==> src/rtl/mem_burst_scheduler.sv <==
// +----------------------------------------------------------------------------+
// | mem_burst_scheduler                                                        |
// | Round-robin burst grant arbiter for the cell-RAM sequencer's tracking      |
// | FIFOs.                                                                     |
// | Optional: define SCHED_WATCHDOG_EN for the BUSY-state watchdog.            |
// | Revision: 1.0                                                              |
// +----------------------------------------------------------------------------+
`default_nettype none

module mem_burst_scheduler #(
  parameter int NUM_CH      = 8,
  parameter int COUNT_WIDTH = 11,
  parameter int FIFO_DEPTH  = 2048,
  parameter int BURST_LEN   = 32,
  parameter int WDOG_CYCLES = 4096
) (
  input  logic                        clk,
  input  logic                        reset,
  input  logic [NUM_CH*COUNT_WIDTH-1:0] fifo_byte_counts,
  input  logic [NUM_CH-1:0]           chan_enable,
  input  logic [NUM_CH-1:0]           chan_flush,
  output logic                        grant_valid,
  input  logic                        grant_ready,
  output logic [$clog2(NUM_CH)-1:0]   grant_chan,
  output logic                        grant_dir,
  output logic [COUNT_WIDTH-1:0]      grant_len,
  input  logic                        burst_done,
  output logic                        busy,
  output logic                        wdog_error
);

  localparam int CH_W = $clog2(NUM_CH);
  localparam logic [COUNT_WIDTH-1:0] C_BURST = COUNT_WIDTH'(BURST_LEN);
  localparam logic [COUNT_WIDTH:0]   C_MAX   = (COUNT_WIDTH+1)'(FIFO_DEPTH - 1);

  typedef enum logic [1:0] {
    S_IDLE  = 2'd0,
    S_GRANT = 2'd1,
    S_BUSY  = 2'd2
  } state_t;

  state_t                 r_state;
  logic [CH_W-1:0]        r_rr_ptr;
  logic                   r_grant_valid;
  logic [CH_W-1:0]        r_grant_chan;
  logic                   r_grant_dir;
  logic [COUNT_WIDTH-1:0] r_grant_len;
  logic                   r_busy;

  logic [NUM_CH-1:0]      w_elig;
  logic [NUM_CH-1:0]      w_is_wr;
  logic [COUNT_WIDTH-1:0] w_len [NUM_CH];
  logic                   w_any;
  logic [CH_W-1:0]        w_sel;
  logic [CH_W-1:0]        w_next_ptr;

  generate
    if ((BURST_LEN > FIFO_DEPTH - 1) || (WDOG_CYCLES < 1)) begin : g_param_check
      $error("mem_burst_scheduler: BURST_LEN must be <= FIFO_DEPTH-1 and WDOG_CYCLES >= 1");
    end
  endgenerate

  // Per-channel eligibility and burst length from the live byte counts.
  generate
    for (genvar i = 0; i < NUM_CH; i++) begin : g_ch
      logic [COUNT_WIDTH-1:0] w_cnt;
      assign w_cnt = fifo_byte_counts[i*COUNT_WIDTH +: COUNT_WIDTH];

      if (i < NUM_CH/2) begin : g_wr
        assign w_is_wr[i] = 1'b1;
        assign w_elig[i]  = chan_enable[i] &&
                            ((w_cnt >= C_BURST) || (chan_flush[i] && (w_cnt != '0)));
        assign w_len[i]   = (w_cnt >= C_BURST) ? C_BURST : w_cnt;
      end else begin : g_rd
        logic [COUNT_WIDTH:0] w_free;
        assign w_free     = ({1'b0, w_cnt} > C_MAX) ? '0 : (C_MAX - {1'b0, w_cnt});
        assign w_is_wr[i] = 1'b0;
        assign w_elig[i]  = chan_enable[i] && (w_free >= {1'b0, C_BURST});
        assign w_len[i]   = C_BURST;
      end
    end
  endgenerate

  // Flush only has meaning on the write side.
  logic w_unused_flush;
  assign w_unused_flush = ^chan_flush[NUM_CH-1:NUM_CH/2];

  // Scan from the far end so the last hit written is the nearest to rr_ptr.
  always_comb begin
    logic [CH_W-1:0] idx;
    w_any = 1'b0;
    w_sel = '0;
    idx   = '0;
    for (int k = NUM_CH - 1; k >= 0; k--) begin
      idx = CH_W'((int'(r_rr_ptr) + k) % NUM_CH);
      if (w_elig[idx]) begin
        w_any = 1'b1;
        w_sel = idx;
      end
    end
  end

  assign w_next_ptr = CH_W'((int'(r_grant_chan) + 1) % NUM_CH);

`ifdef SCHED_WATCHDOG_EN
  localparam int WD_W = $clog2(WDOG_CYCLES + 1);
  localparam logic [WD_W-1:0] C_WDOG_LAST = WD_W'(WDOG_CYCLES - 1);
  logic [WD_W-1:0] r_wdog_cnt;
  logic            r_wdog_error;
`endif

  always_ff @(posedge clk or negedge reset) begin
    if (!reset) begin
      r_state       <= S_IDLE;
      r_rr_ptr      <= '0;
      r_grant_valid <= 1'b0;
      r_grant_chan  <= '0;
      r_grant_dir   <= 1'b0;
      r_grant_len   <= '0;
      r_busy        <= 1'b0;
`ifdef SCHED_WATCHDOG_EN
      r_wdog_cnt    <= '0;
      r_wdog_error  <= 1'b0;
`endif
    end else begin
      case (r_state)
        S_IDLE: begin
          if (w_any) begin
            r_grant_chan  <= w_sel;
            r_grant_dir   <= w_is_wr[w_sel];
            r_grant_len   <= w_len[w_sel];
            r_grant_valid <= 1'b1;
            r_busy        <= 1'b1;
            r_state       <= S_GRANT;
          end
        end
        S_GRANT: begin
          if (grant_ready) begin
            r_grant_valid <= 1'b0;
            r_state       <= S_BUSY;
`ifdef SCHED_WATCHDOG_EN
            r_wdog_cnt    <= '0;
`endif
          end
        end
        S_BUSY: begin
          if (burst_done) begin
            r_rr_ptr <= w_next_ptr;
            r_busy   <= 1'b0;
            r_state  <= S_IDLE;
          end
`ifdef SCHED_WATCHDOG_EN
          // A hung burst is abandoned and the channel skipped next time round.
          else if (r_wdog_cnt == C_WDOG_LAST) begin
            r_wdog_error <= 1'b1;
            r_rr_ptr     <= w_next_ptr;
            r_busy       <= 1'b0;
            r_state      <= S_IDLE;
          end else begin
            r_wdog_cnt <= r_wdog_cnt + 1'b1;
          end
`endif
        end
        default: begin
          r_state       <= S_IDLE;
          r_grant_valid <= 1'b0;
          r_busy        <= 1'b0;
        end
      endcase
    end
  end

  assign grant_valid = r_grant_valid;
  assign grant_chan  = r_grant_chan;
  assign grant_dir   = r_grant_dir;
  assign grant_len   = r_grant_len;
  assign busy        = r_busy;

`ifdef SCHED_WATCHDOG_EN
  assign wdog_error = r_wdog_error;
`else
  assign wdog_error = 1'b0;
`endif

endmodule

`default_nettype wire
==> config.mk <==
export PLATFORM = ihp-sg13g2
export DESIGN_NAME = mem_burst_scheduler
export DESIGN_NICKNAME = d
export VERILOG_FILES = /design/src/rtl/mem_burst_scheduler.sv
export SDC_FILE = /design/constraint.sdc
export NUM_CORES = 1
export LEC_CHECK = 0
export ABC_AREA = 1
export BUFFER_PORTS_ARGS = -buffer_cell sg13g2_buf_1
export CAP_MARGIN = 10
export CORE_MARGIN = 20
export CORE_UTILIZATION = 43
export CTS_BUF_LIST = sg13g2_buf_4
export CTS_CLUSTER_SIZE = 7
export DETAILED_ROUTE_END_ITERATION = 7
export GPL_TIMING_DRIVEN = 0
export PLACE_DENSITY = 0.88
export RECOVER_POWER = 25
export SKIP_CTS_REPAIR_TIMING = 1
export SYNTH_ARGS = -nofsm -noshare
export SYNTH_HDL_FRONTEND = slang
export SYNTH_SLANG_ARGS = --single-unit
==> constraint.sdc <==
create_clock -name clk -period 1.45 [get_ports clk]
set_input_delay 0.145 -clock clk [delete_from_list [all_inputs] [get_ports clk]]
set_output_delay 0.145 -clock clk [all_outputs]
set_load 0.005 [all_outputs]
# [Yosys cells after proc, flatten, opt, wreduce, memory -nomap -nowiden]
# Memories as Yosys holds them, arrays and structs flattened. A register that Yosys moved wholly into a read port is not among the register bits.
# Cells that the tools add are included.
[op_classes] addsub=12 order_cmp=17 n_eq_ne=5 n_mux=48 n_bitwise=3 reduce_logical=27
[ops] cell="2-to-1 mux 11 bit" count=6
[ops] cell="greater-or-equal comparator 12 x 6 -> 1 bit (second input constant)" count=4
[ops] cell="subtractor 11 x 11 -> 12 bit (first input constant)" count=4
[ops] cell="greater-or-equal comparator 11 x 6 -> 1 bit (second input constant)" count=4
[ops] cell="nonzero test 11 bit" count=4
[ops] cell="binary-select mux 11 bit (select 3 bit)" count=1
[ops] cell="less-than comparator 3 x 4 -> 1 bit (second input constant)" count=8
[ops] cell="binary-select mux 1 bit (select 3 bit)" count=8
[ops] cell="2-to-1 mux 3 bit" count=8
[ops] cell="2-to-1 mux 1 bit" count=19
[ops] cell="adder 3 bit (second input constant)" count=4
[ops] cell="logical AND 1 bit" count=12
[ops] cell="AND reduction 3 bit" count=3
[ops] cell="adder 3 x 1 -> 3 bit (second input constant)" count=2
[ops] cell="adder 3 x 2 -> 3 bit (second input constant)" count=2
[ops] cell="2-to-1 mux 2 bit" count=3
[ops] cell="inequality test 2 bit (second input constant)" count=3
[ops] cell="one-hot mux 1 bit (3 select lines)" count=2
[ops] cell="one-hot mux 2 bit (3 select lines)" count=1
[ops] cell="greater-or-equal comparator 4 bit (second input constant)" count=1
[ops] cell="logical OR 1 bit" count=4
[ops] cell="inverter 3 -> 4 bit" count=1
[ops] cell="AND reduction 2 bit" count=2
[ops] cell="equality test 2 x 1 -> 1 bit (second input constant)" count=1
[ops] cell="4 further kinds" count=5
[totals] reg_bits=21 mem_bits_ro=8 inputBits=108 memories=1
[memory_table] name="(no name shown)" depth=8 word_bits=1 rd=1 rd_clocked_by_memory_dff=1 wr=0 line_no="130" source="r_grant_dir <= w_is_wr[w_sel];"

# [Depth between registers and ports, before layout]
[logic_depth] word_depth=18 ltp_mapped=25 depth_no_buf=25

# [Worst setup path after synthesis]
# OpenSTA, ideal clock, no wires.
[synth_timing] kind="flip-flop to flip-flop" from="register r_rr_ptr[1]" to="register r_grant_len[2], in the netlist grant_len[2]" setup_ps=117 arrival_time_ps=1497 path_slack_ps=-164 path_stages_with_launch=21 period_less_slack_ps=1614 cell_sequence="dfrbpq_1 > buf_8 > xnor2_1 > inv_2 > o21ai_1 > nand3_1 > nor2b_1 > nor2_2 > nand2_2 > nand2_2 > nand2_2 > nand2_2 > nand2_2 > nand2_2 > nand2_2 > nand2_2 > buf_8 > a21oi_1 > nand2_1 > nand3_1 > nand2_1"
[synth_between] elab_chain_len=15
[synth_rtl] element="from (decl)" line_no="43" source="logic [CH_W-1:0] r_rr_ptr;"
[synth_rtl] element="from (signal assigned)" line_no="148" source="r_rr_ptr <= w_next_ptr;"
[synth_rtl] element="adder 3 bit" line_no="95" source="idx = CH_W'((int'(r_rr_ptr) + k) % NUM_CH);"
[synth_rtl] element="binary-select mux 1 bit (select 3 bit)" line_no="96" source="if (w_elig[idx]) begin"
[synth_rtl] element="2-to-1 mux 1 bit (implied by the code)" line_no="96"
[synth_rtl] element="2-to-1 mux 3 bit (8 in a row)" line_no="96"
[synth_rtl] element="inverter 3 -> 4 bit (implied by the code)" line_no="131" source="r_grant_len <= w_len[w_sel];"
[synth_rtl] element="binary-select mux 11 bit (select 3 bit)" line_no="131"
[synth_rtl] element="2-to-1 mux 11 bit (implied by the code) (2 in a row)" line_no="131"
[synth_rtl] element="to (signal assigned)" line_no="131"
[synth_rtl] element="to (decl)" line_no="47" source="logic [COUNT_WIDTH-1:0] r_grant_len;"
# Several ways; a longest one is shown, not always the timed one. The select of a mux whose other input is x is not followed.
# A chain may end at the register's enable or synchronous reset.

# [Worst setup path in the final report]
[layout_timing] from="register r_rr_ptr[1]" to="register r_grant_len[4], in the netlist grant_len[4]"
# Same word-level chain as after synthesis.

==> results.json <==
{
  "rows": 23,
  "path_clk_slew_ps": 40,
  "start_util_pct": 45.1,
  "grt_overflow": 0,
  "metal3_length_um": 3820,
  "cts_tree": "done",
  "rsz0062_at_grt": "yes",
  "crit_fanout": 8,
  "synth_warnings": 1,
  "clock_latency_ps": 180,
  "drc": 0,
  "cts_sinks": 17,
  "antenna-diode-count": 0,
  "avgSynthCellArea_um2": 10.5,
  "worst_slew_pin_slew_ps": 233,
  "cts_made_buffers": 5,
  "utilization_pct": 65.1,
  "root_buffer": "buf_4",
  "synth_cells": 336,
  "vias_per_cell": 5.53,
  "cts_max_level": 2,
  "tap_cells": 0,
  "grt_pass1_wl_um": 14600,
  "skew_ps": 2.64,
  "status": "finished, violations left",
  "gp_congestion": 0.609,
  "finalMaxSlewViolations": 0,
  "dieHeight_um": 131,
  "grt_start_max_net_pins": 9,
  "violations": "negative setup slack",
  "via_count": 2717,
  "dieArea_um2": 17100,
  "core-area_um2": 7850,
  "arrival_ps": 2020,
  "fin_ws_ps": -500,
  "synthToLayoutAreaGrowth_pct": 44.3,
  "end_kind": "flip-flop",
  "synth_area_um2": 3540,
  "nets": 598,
  "fin_crit_ps": 1950,
  "min_path_type": "primary input to async pin",
  "dp_hpwl_um": 8400,
  "wl_metal2_um": 6230,
  "setup-violations-final": 14,
  "yosysSeqAreaShare_pct": 23.5,
  "topRoutingLayerUsed": "Metal4",
  "detail_route.wl_per_cell_um": 22.5,
  "post-route-period-util_pct": 134,
  "hold_violations": 0,
  "required_ps": 1520,
  "crit_type": "flip-flop to flip-flop",
  "synth_cell_types": 27,
  "pin_count": 126,
  "drv_cap": 0,
  "die_w_um": 131,
  "wl_metal4_um": 1010,
  "antenna_left": 0,
  "grt_use_total_pct": 7.43,
  "portBuffers": 95,
  "fmaxAchievable_mhz": 513,
  "layout-drive-gt1-share_pct": 18.7,
  "critical_path.startpoint_type": "flip-flop",
  "ys_ff_latch": 17,
  "cts_max_path_buffers": 2,
  "totalWireLength_um": 11100,
  "dr.pass1.iters": 4,
  "antenna_found_initial": 0,
  "maxSlewHeadroom_pct": 90.7,
  "drtIter0Drc": 244,
  "drv_fanout": 0,
  "grt_pass1_vias": 2330
}
[final timing paths]
path,startpoint,endpoint,slack (ps),depth (start not counted)
setup / recovery,r_rr_ptr[1],grant_len[4],-500,21
hold / removal,reset,r_state[0],160,1
setup reg to reg,r_rr_ptr[1],grant_len[4],-500,21
hold reg to reg,busy,busy,300,2
max in group asynchronous,reset,grant_chan[0],730,3
min in group clk,grant_ready,r_state[0],190,3
[registers in the layout (all words and copies together), names as in the netlist]
signal,cells
grant_valid,1
grant_len,6
busy,1
r_state,2
grant_dir,1
r_rr_ptr,3
grant_chan,3
[cell type report]
cell class	count	area [um^2]
flip-flops and latches	17	836
clock inverters	3	16.3
fillers	400	2740
tie cells	6	43.5
clock buffers	5	72.6
plain buffers	10	160
repair buffers	143	1270
multi-input cells	269	2480
inverters	38	227
[layer usage]
| layer | global-route usage (%) | up-vias |
|---|---|---|
| Metal2 | 22.0 | 1164 |
| Metal4 | 0 | 0 |
| Metal3 | 9.40 | 168 |
| Metal1 | - | 1385 |
| Metal5 | 0 | - |
[critical path: stages, from the launching register on]
cell and delay, ps:
dfrbpq_2 210, buf_16 90, xnor2_1 110, inv_2 60, o21ai_1 150, buf_1 150
nor2_2 60, nor2_2 90, buf_2 100, nand2_2 50, nand2_2 40, nand2_2 50
nand2_2 30, nand2_2 50, nand2_2 40, nand2_2 80, buf_1 100, nor2b_2 100
nand2_2 70, nand2_2 40, nand3_1 100, nand2_1 60
[cell usage in the layout, fill, tap and decap left out, types with 2 or more instances in the layout]
cell type  Yosys  routed
xnor2_1        3       3
nand2b_1       7       7
dfrbpq_1      17      15
or2_1          4       4
dfrbpq_2       0       2
inv_1         33      34
nand3_1       52      52
a21oi_2        2       7
nor2_2         8      11
inv_2          4       5
buf_4          3       5
buf_8          2       8
nor2b_2        5       7
nand2_1       93      72
buf_16         0       5
inv_4          1       2
nand2_2       14      35
tielo          1       6
o21ai_1       10      10
nor2b_1        9       7
nand4_1        6       6
nor3_1         3       3
a21oi_1       17      12
nor2_1        30      27
buf_1          6     139
nor3_2         3       3
[cells by family (layout without fill, tap and decap cells)]
group           Yosys count  after routing  synth area share (%)
compound gates           30             30                  8.10
other cells               1              6                 0.205
xor+xnor                  3              3                  1.23
buf+inv                  49            199                  10.0
flops                    17             17                  23.5
simple gates            236            236                  56.9
[through the flow]
stage	hold WS [ps]	worst slack, ps	setup TNS, ps	instances	instance area (um^2)
final	159	-500	-5790	491	5110
after global routing	153	-645	-7380	491	5110
after CTS	157	-823	-9970	451	4400
after detailed placement	284	-803	-9640	443	4310
after global placement	284	-463	-5290	436	4260
after floorplan	242	-163	-1640	341	3570
[synth_stat cells]
cell,instances,area [um^2]
a21o_1,1,12.7
a21oi_1,17,154
a21oi_2,2,29.0
buf_1,6,43.5
buf_4,3,43.5
buf_8,2,47.2
dfrbpq_1,17,833
inv_1,33,180
inv_2,4,29.0
inv_4,1,10.9
nand2_1,93,675
nand2_2,14,152
nand2b_1,7,63.5
nand3_1,52,472
nand3b_1,1,12.7
nand4_1,6,65.3
nor2_1,30,218
nor2_2,8,87.1
nor2b_1,9,81.6
nor2b_2,5,63.5
nor3_1,3,27.2
nor3_2,3,49.0
nor4_1,1,10.9
o21ai_1,10,90.7
or2_1,4,36.3
tielo,1,7.26
xnor2_1,3,43.5
Power is left out: the tool's default activity adds up to more than one toggle a clock period on the data nets, which glitch-free logic cannot reach.
